===== src/rtl/guess_game_scored.sv =====
// Reaction game: a single lit LED rotates, and a button press scores a win or a loss.
// Win and loss counts saturate. The WIN/LOSE state is held until every button is released.
module guess_game_scored #(
    parameter int N     = 4,
    parameter int CNT_W = 4
) (
    input  logic             clk,
    input  logic             rst,
    input  logic             en,
    input  logic [N-1:0]     in,
    input  logic             dir,
    output logic [N-1:0]     y,
    output logic             win,
    output logic             lose,
    output logic [CNT_W-1:0] win_cnt,
    output logic [CNT_W-1:0] lose_cnt
);

    localparam int PW = $clog2(N);

    localparam logic [1:0] RUN  = 2'd0;
    localparam logic [1:0] WIN  = 2'd1;
    localparam logic [1:0] LOSE = 2'd2;

    localparam logic [PW-1:0]    POS_MAX = PW'(N - 1);
    localparam logic [CNT_W-1:0] CNT_MAX = '1;

    logic [1:0]    state;
    logic [PW-1:0] pos;
    logic [PW-1:0] pos_next;

    always_comb begin
        pos_next = pos;
        if (dir) begin
            pos_next = (pos == '0) ? POS_MAX : pos - PW'(1);
        end else begin
            pos_next = (pos == POS_MAX) ? '0 : pos + PW'(1);
        end
    end

    // A press outranks a coincident tick and is judged against the LED shown before the edge
    always_ff @(posedge clk or posedge rst) begin
        if (rst) begin
            state    <= RUN;
            pos      <= '0;
            win_cnt  <= '0;
            lose_cnt <= '0;
        end else begin
            case (state)
                RUN: begin
                    if (in != '0) begin
                        if (in == y) begin
                            state <= WIN;
                            if (win_cnt != CNT_MAX) win_cnt <= win_cnt + CNT_W'(1);
                        end else begin
                            state <= LOSE;
                            if (lose_cnt != CNT_MAX) lose_cnt <= lose_cnt + CNT_W'(1);
                        end
                    end else if (en) begin
                        pos <= pos_next;
                    end
                end
                WIN, LOSE: begin
                    if (in == '0) state <= RUN;
                end
                default: state <= RUN;
            endcase
        end
    end

    assign y    = N'(1) << pos;
    assign win  = (state == WIN);
    assign lose = (state == LOSE);

endmodule

===== config.mk =====
export PLATFORM = asap7
export DESIGN_NAME = guess_game_scored
export DESIGN_NICKNAME = d
export VERILOG_FILES = /design/src/rtl/guess_game_scored.sv
export SDC_FILE = /design/constraint.sdc
export NUM_CORES = 1
export LEC_CHECK = 0
export BUFFER_PORTS_ARGS = -buffer_cell BUFx3_ASAP7_75t_R
export CAP_MARGIN = 30
export CORE_MARGIN = 2
export CORE_UTILIZATION = 40
export CORNER = TC
export CTS_CLUSTER_SIZE = 8
export DETAILED_ROUTE_END_ITERATION = 7
export GPL_ROUTABILITY_DRIVEN = 0
export PLACE_DENSITY_LB_ADDON = 0.25
export SYNTH_ARGS = -nofsm -noshare
export SYNTH_HDL_FRONTEND = slang
export SYNTH_SLANG_ARGS = --single-unit

===== constraint.sdc =====
# times in ps, capacitances in fF
create_clock -name clk -period 540 [get_ports clk]
set_input_delay 54 -clock clk [delete_from_list [all_inputs] [get_ports clk]]
set_output_delay 54 -clock clk [all_outputs]
set_load 2 [all_outputs]

==> impl_metrics.yaml, run 1 <==
yosys:
  syn-cell-area_sq_um: 10.8
  synthDistinctLibCells: 23
  synthArstFlopShare_pct: 100
  synth_ff_type: "DFFASRHQNx1"
  syn-instance-count: 83
  yosysWarnings: 1
  ys_seq_area_share_pct: 42.0
  ys_seq_elements: 12
  synth_area_per_cell_sq_um: 0.131
route:
  first_pass_iters: 3
  drc: 0
  drt_iter0_drc: 15
  vias: 785
  viasPerCell: 5.20
  wl_per_cell_microns: 1.32
  detail_route.wirelength_microns: 200
  ant_nets: 0
floorplanning:
  die_h_microns: 9.20
  ios: 22
  die_x_microns: 9.20
  initial_utilization_pct: 43.5
  coreArea_sq_um: 24.9
  die_area_sq_um: 84.7
  num_rows: 18
sta:
  tns_ps: 0
  min_period_ps: 280
  tightestPinTransition_ps: 101
  rsz0062_at_grt: "false"
  period_share_pct: 51.8
  setup_viol: 0
  max_freq_mhz: 3570
  relSlewSlack_pct: 68.4
  hold_viol_final: 0
  skew_ps: 2.35
  final_max_slew_viol_count: 0
setup_path:
  path_class: "flip-flop to flip-flop"
  rrSetupSlack_ps: 260
  rr_worst_depth: 6
  path_max_fanout: 11
  r2r-end: "lose_cnt[1]$_DFFE_PP0P_"
  worstPathRequired_ps: 563
  cp.arrival_ps: 303
  cp-start-kind: "flip-flop"
  endpoint_kind: "flip-flop"
  rr_startpoint: "pos[1]$_DFFE_PP0P_"
placed_design:
  dp_hpwl_microns: 169
  port_buffers: 21
pwr:
  powerDensity_nw_per_um2: 6690
  p_total_uw: 94.1
  switching_power_uw: 33.5
  p_int_uw: 60.5
  pwr-share-seq_pct: 42.7
  irDropWorstVdd_mv: 2.57
  switching_share_pct: 35.6
  power.leakage_uw: 0.0106
  power.share.clock_pct: 14.3
  pwr-share-comb_pct: 43.0
clocking:
  ctsLongestPathBuffers: 2
  postCtsHoldBufs: 0
  postCtsSetupBuffers: 0
  cts_tree: "built"
  htreeDepth: 1
  clock-root-buffer: "BUFx2"
  cts_sinks: 12
  path_clk_slew_ps: 20
  numCtsBuffers: 3
  cts_resized: 0
  clock_latency_ps: 40
cells_and_area:
  multi_input_area_sq_um: 5.09
  mostFrequentLayoutCells: "21 x BUFx3, 18 x INVx1, 12 x DFFASRHQNx1, 12 x TIEHIx1, 7 x OR3x1"
  nets: 125
  final_common_cell: "BUFx3"
  fillCellCount: 148
  insertedDiodeCount: 0
  drive_gt1_share_pct: 35.7
  syn2layout_area_growth_pct: 29.7
  final_util_pct: 56.4
  ff_latch_area_sq_um: 4.55
global_route:
  gr-total-overflow: 0
  grt_pass1_vias: 753
  grt_pass1_wl_microns: 332
  track_usage_pct: 3.04
  grt_max_degree: 13
worst_hold_path:
  hold_path_class: "input port to async pin"
run_status:
  status: "completed"
run:
  cap_violations: 0
[power groups by stage]
stage,Combinational [uW],Clock (uW),Sequential (uW)
after floorplan,28.9,0,39.1
after global placement,40.8,0,40.8
after detailed placement,40.9,0,40.9
after CTS,41.1,14.0,40.2
after global routing,42.7,15.2,40.7
final,40.4,13.5,40.1
[cell usage after synthesis, types with 2 or more instances]
cell,n,area [sq um]
AO21x1,3,0.262
OR2x2,3,0.262
OAI21x1,3,0.350
OR5x1,2,0.233
AND3x1,2,0.175
NOR2x1,4,0.350
AND4x1,2,0.204
BUFx6f,2,0.292
AND2x2,5,0.437
INVx1,18,0.787
OR3x1,7,0.612
NAND2x1,3,0.262
XNOR2x2,4,0.642
OR4x1,3,0.306
DFFASRHQNx1,12,4.55
OA21x2,3,0.306
[critical path, stage by stage (launching register included)]
cell,delay (ps)
DFFASRHQNx1,79
INVx1,31
OR3x1,21
AO21x1,18
AND3x2,48
AND3x1,42
XNOR2x1,25
[routing by layer]
layer	vias up	global-route usage (%)	share of wire [%]	wire length, microns
M7	-	0	0	0
M6	0	0	0	0
M5	0	1.76	6.5	13
M4	17	1.36	8.0	16
M3	40	5.27	44	88
M2	411	6.61	41	82
M1	317	-	-	-
[area by class of cell]
class                           instances  area share (%)
Clock buffer                            3            1.56
Inverter                               18            5.60
Multi-Input combinational cell         49            36.2
Sequential cell                        12            32.4
Tap cell                               36            7.47
Tie cell                               12            3.73
Timing Repair Buffer                   21            13.1
[through the flow]
stage                     cells  worst slack [ps]  instance area [sq um]  hold slack [ps]
after floorplan              94               269                   11.3             56.7
after global placement      148               261                   13.8             59.5
after detailed placement    148               258                   13.8             59.4
after CTS                   151               261                   14.1             31.6
after global routing        151               252                   14.1             31.0
final                       151               260                   14.1             32.5
[sequential cells by signal, summed over array words and instances, names as in the netlist]
name and cells:
win_cnt 4, pos 2, lose_cnt 4, state 2
[how the worst max path moves through the flow]
stage	startpoint	to	slack, ps	cells past startpoint
3_3_place_gp	pos[1]$_DFFE_PP0P_	lose_cnt[1]$_DFFE_PP0P_	261	6
2_1_floorplan	pos[1]$_DFFE_PP0P_	lose_cnt[1]$_DFFE_PP0P_	269	7
4_1_cts	pos[1]$_DFFE_PP0P_	lose_cnt[1]$_DFFE_PP0P_	261	6
6_report	pos[1]$_DFFE_PP0P_	lose_cnt[1]$_DFFE_PP0P_	260	6
5_1_grt	pos[1]$_DFFE_PP0P_	lose_cnt[1]$_DFFE_PP0P_	252	6
3_5_place_dp	pos[1]$_DFFE_PP0P_	lose_cnt[1]$_DFFE_PP0P_	258	6
[cells by family (layout without fill, tap and decap cells)]
| logic type | Yosys count | after routing | share of synthesized area (%) |
|---|---|---|---|
| AO/OA/AOI/OAI | 12 | 12 | 12.2 |
| XOR/XNOR | 5 | 5 | 7.54 |
| buffers and inverters | 21 | 42 | 10.6 |
| flip-flops | 12 | 12 | 42.0 |
| other | 1 | 12 | 0.404 |
| AND/OR/NAND/NOR | 32 | 32 | 27.2 |
(Power assumes the default switching activity.)
==> run 2: changes to the inputs <==
- clock period: 540 -> 250 ps (I/O delays scaled with it)
==> impl_metrics.yaml, run 2 (synthesized netlist as in run 1, its figures left out) <==
run_status:
  status: "finished with violations"
  failed_checks: "setup timing"
floorplanning:
  ios: 22
  die_x_microns: 9.20
  die_h_microns: 9.20
  num_rows: 18
  initial_utilization_pct: 43.5
  coreArea_sq_um: 24.9
  die_area_sq_um: 84.7
pwr:
  irDropWorstVdd_mv: 5.26
  powerDensity_nw_per_um2: 14600
  power.leakage_uw: 0.0131
clocking:
  htreeDepth: 1
  clock_latency_ps: 40
  cts_tree: "built"
  ctsLongestPathBuffers: 2
  clock-root-buffer: "BUFx2"
  path_clk_slew_ps: 23
  cts_sinks: 12
  numCtsBuffers: 3
sta:
  relSlewSlack_pct: 69.2
  setup_viol: 3
  hold_viol_final: 0
  final_max_slew_viol_count: 0
  period_share_pct: 101
  fin_ws_ps: -1.56
  rsz0062_at_grt: "true"
  min_period_ps: 252
  skew_ps: 2.67
  max_freq_mhz: 3980
  tightestPinTransition_ps: 98.7
  hold_ws_ps: 0.410
route:
  detail_route.wirelength_microns: 214
  wl_per_cell_microns: 1.33
  ant_nets: 0
  vias: 803
  first_pass_iters: 2
  viasPerCell: 4.99
  drt_iter0_drc: 8
  drc: 0
setup_path:
  endpoint_kind: "flip-flop"
  r2r-end: "win_cnt[0]$_DFFE_PP0P_"
  rr_startpoint: "pos[1]$_DFFE_PP0P_"
  rr_worst_depth: 6
  path_max_fanout: 8
  cp.arrival_ps: 276
  worstPathRequired_ps: 274
  rrSetupSlack_ps: -2
  path_class: "flip-flop to flip-flop"
  cp-start-kind: "flip-flop"
  critPathCapture: "win_cnt[0]$_DFFE_PP0P_"
  cp-startpoint: "pos[1]$_DFFE_PP0P_"
cells_and_area:
  nets: 134
  drive_gt1_share_pct: 42.4
  mostFrequentLayoutCells: "28 x BUFx3, 17 x INVx1, 12 x DFFASRHQNx1, 12 x TIEHIx1, 7 x OR3x1"
  insertedDiodeCount: 0
  final_common_cell: "BUFx3"
  stdcell_count: 161
  top_regs: "lose_cnt: 4 flops, win_cnt: 4 flops"
  design_area_sq_um: 15.4
  syn2layout_area_growth_pct: 41.9
global_route:
  grt_max_degree: 13
  track_usage_pct: 2.98
  gr-total-overflow: 0
  grt_pass1_vias: 753
  grt_pass1_wl_microns: 330
placed_design:
  dp_hpwl_microns: 182
  place_area_sq_um: 14.6
  port_buffers: 21
  dp_cells: 155
worst_hold_path:
  hold_path_class: "input port to async pin"
run:
  cap_violations: 0
## run 2: final cells by class
| class | instances | area [sq um] |
|---|---|---|
| Inverter | 18 | 0.802 |
| Fill cell | 151 | 9.56 |
| Clock buffer | 4 | 0.394 |
| Tap cell | 36 | 1.05 |
| Sequential cell | 12 | 4.55 |
| Tie cell | 12 | 0.525 |
| Timing Repair Buffer | 30 | 2.74 |
| Multi-Input combinational cell | 49 | 5.31 |
## run 2: what timing repair did
item	4_1_cts	5_1_grt
hold buffers	0	0
pin swaps	0	4
setup buffers	1	1
resized for setup	0	2
endpoints found under the setup margin	4	4
## run 2: power by group
part	internal (uW)	switching (uW)	leakage, uW
Combinational	53.7	42.4	0.0104
Clock	25.6	18.3	0.000443
Sequential	69.9	14.9	0.00223
## run 2: worst min-delay path by stage
stage	from	end	slack [ps]
4_1_cts	rst	win_cnt[2]$_DFFE_PP0P_	2
2_1_floorplan	rst	lose_cnt[0]$_DFFE_PP0P_	29
5_1_grt	rst	win_cnt[2]$_DFFE_PP0P_	1
3_3_place_gp	rst	win_cnt[2]$_DFFE_PP0P_	50
3_5_place_dp	rst	win_cnt[2]$_DFFE_PP0P_	50
6_report	rst	win_cnt[2]$_DFFE_PP0P_	0.4
## run 2: per-layer routing
layer / vias to the layer above / track usage, % / routed length, microns
M3: 33 / 5.48 / 97
M4: 15 / 1.31 / 17
M6: 0 / 0 / 0
M7: - / 0 / 0
M1: 336 / - / -
M2: 419 / 6.29 / 86
M5: 0 / 1.52 / 12
## run 2: per-stage QoR
stage	power, uW	setup slack (ps)	setup TNS [ps]	utilization, %
2_1_floorplan	148	-6.63	-6.63	-
6_report	225	-1.56	-2.38	61.6
4_1_cts	227	-0.707	-0.707	60.6
3_3_place_gp	181	4.12	0	58.7
5_1_grt	235	-4.95	-14.9	61.6
3_5_place_dp	182	-1.18	-1.18	58.7
## run 2: critical path: stages, from the launching register on
cell         delay (ps)
DFFASRHQNx1          75
OR4x1                43
OR3x1                31
AND3x4               31
BUFx6f               21
OAI21x1              11
OA21x2               22
==> run 3: changes to the inputs <==
- clock period: 250 -> 260 ps (I/O delays scaled with it)
==> impl_metrics.yaml, run 3 (synthesized netlist as in run 1, its figures left out) <==
setup_path:
  r2r-end: "lose_cnt[2]$_DFFE_PP0P_"
  path_class: "flip-flop to flip-flop"
  endpoint_kind: "flip-flop"
  rr_startpoint: "pos[0]$_DFFE_PP0P_"
  worstPathRequired_ps: 286
  path_buf_inv: 1
  cp.arrival_ps: 279
  cp-startpoint: "pos[0]$_DFFE_PP0P_"
  cp-start-kind: "flip-flop"
  slowest_stage: "DFFASRHQNx1"
  path_delay_family: "simple AND/OR/NAND/NOR gates"
  cp_num_cells: 6
  rrSetupSlack_ps: 7
  rr_worst_depth: 6
  crit_chain: "INVx1, OR3x1, AO21x1, AND3x2, AND4x1, XNOR2x2"
  path_max_fanout: 8
  max_stage_delay_ps: 77
  critPathCapture: "lose_cnt[2]$_DFFE_PP0P_"
cells_and_area:
  insertedDiodeCount: 0
  nets: 130
  final_common_cell: "BUFx3"
  syn2layout_area_growth_pct: 37.1
  drive_gt1_share_pct: 40.5
  stdcell_count: 157
  mostFrequentLayoutCells: "25 x BUFx3, 17 x INVx1, 12 x DFFASRHQNx1, 12 x TIEHIx1, 7 x OR3x1"
  fillCellCount: 144
  top_regs: "lose_cnt: 4 flops, win_cnt: 4 flops"
  final_util_pct: 59.6
sta:
  min_period_ps: 253
  tns_ps: 0
  max_freq_mhz: 3960
  final_max_slew_viol_count: 0
  relSlewSlack_pct: 68.6
  period_share_pct: 97.2
  skew_ps: 3.29
  hold_ws_ps: 1.56
  tightestPinTransition_ps: 100
  setup_viol: 0
  hold_viol_final: 0
  rsz0062_at_grt: "false"
worst_hold_path:
  hold_path_class: "input port to async pin"
clocking:
  cts_sinks: 12
  postCtsSetupBuffers: 0
  numCtsBuffers: 3
  ctsLongestPathBuffers: 2
  clock_latency_ps: 41
  path_clk_slew_ps: 23
  cts_resized: 0
  cts_tree: "built"
  clock-root-buffer: "BUFx2"
  postCtsHoldBufs: 0
  htreeDepth: 1
global_route:
  grt_max_degree: 13
  gr-total-overflow: 0
  track_usage_pct: 3.12
  grt_pass1_vias: 779
  grt_pass1_wl_microns: 345
floorplanning:
  die_x_microns: 9.20
  die_h_microns: 9.20
  ios: 22
  coreArea_sq_um: 24.9
  die_area_sq_um: 84.7
  initial_utilization_pct: 43.5
  num_rows: 18
pwr:
  powerDensity_nw_per_um2: 14400
  irDropWorstVdd_mv: 5.96
  power.leakage_uw: 0.0121
placed_design:
  dp_hpwl_microns: 174
  port_buffers: 21
  dp_cells: 153
run:
  cap_violations: 0
route:
  wl_per_cell_microns: 1.31
  detail_route.wirelength_microns: 206
  wl_m4_microns: 18
  first_pass_iters: 2
  route.m3.wl_microns: 90
  drc: 0
  drt_iter0_drc: 9
  viasPerCell: 5.13
  ant_nets: 0
  wl_m2_microns: 83
  vias: 806
run_status:
  status: "completed"
[run 3: cell count changes in the layout (fill, tap and decap cells not counted), sizes merged]
| cell | previous run | this run |
|---|---|---|
| BUF | 34 | 30 |
[run 3: final cells by class]
class / count / area (sq um) / share of cell area (%)
Sequential cell: 12 / 4.55 / 30.6
Timing Repair Buffer: 26 / 2.33 / 15.7
Multi-Input combinational cell: 49 / 5.21 / 35.0
Clock buffer: 4 / 0.394 / 2.65
Tie cell: 12 / 0.525 / 3.53
Tap cell: 36 / 1.05 / 7.07
Inverter: 18 / 0.802 / 5.40
[run 3: layer usage]
metal,vias up,share of wire (%),GRT usage (%)
M1,328,-,-
M2,418,40,6.74
M3,44,44,5.48
M4,16,8.7,1.50
M5,0,6.8,1.66
M6,0,0,0
M7,-,0,0
[run 3: how the worst min path moves through the flow]
stage,cells past startpoint,startpoint,endpoint
global placement,2,rst,win_cnt[2]$_DFFE_PP0P_
detailed placement,2,rst,win_cnt[2]$_DFFE_PP0P_
global route,2,rst,win_cnt[2]$_DFFE_PP0P_
finish,2,rst,win_cnt[2]$_DFFE_PP0P_
floorplan,1,rst,lose_cnt[0]$_DFFE_PP0P_
CTS,2,rst,win_cnt[2]$_DFFE_PP0P_
[run 3: power by group]
| part | total [uW] | switching [uW] | internal, uW |
|---|---|---|---|
| clock | 42.4 | 17.8 | 24.6 |
| sequential | 82.3 | 15.1 | 67.2 |
| combinational | 88.7 | 39.1 | 49.6 |
| total | 213 | 72.0 | 141 |
[run 3: metrics by stage]
stage | setup WS, ps | instance area, sq um | power (uW)
6_report | 7.17 | 14.9 | 213
3_5_place_dp | 7.63 | 14.5 | 174
3_3_place_gp | 11.4 | 14.5 | 174
2_1_floorplan | 3.37 | 11.4 | 142
5_1_grt | 0.0200 | 14.9 | 223
4_1_cts | 7.16 | 14.9 | 216
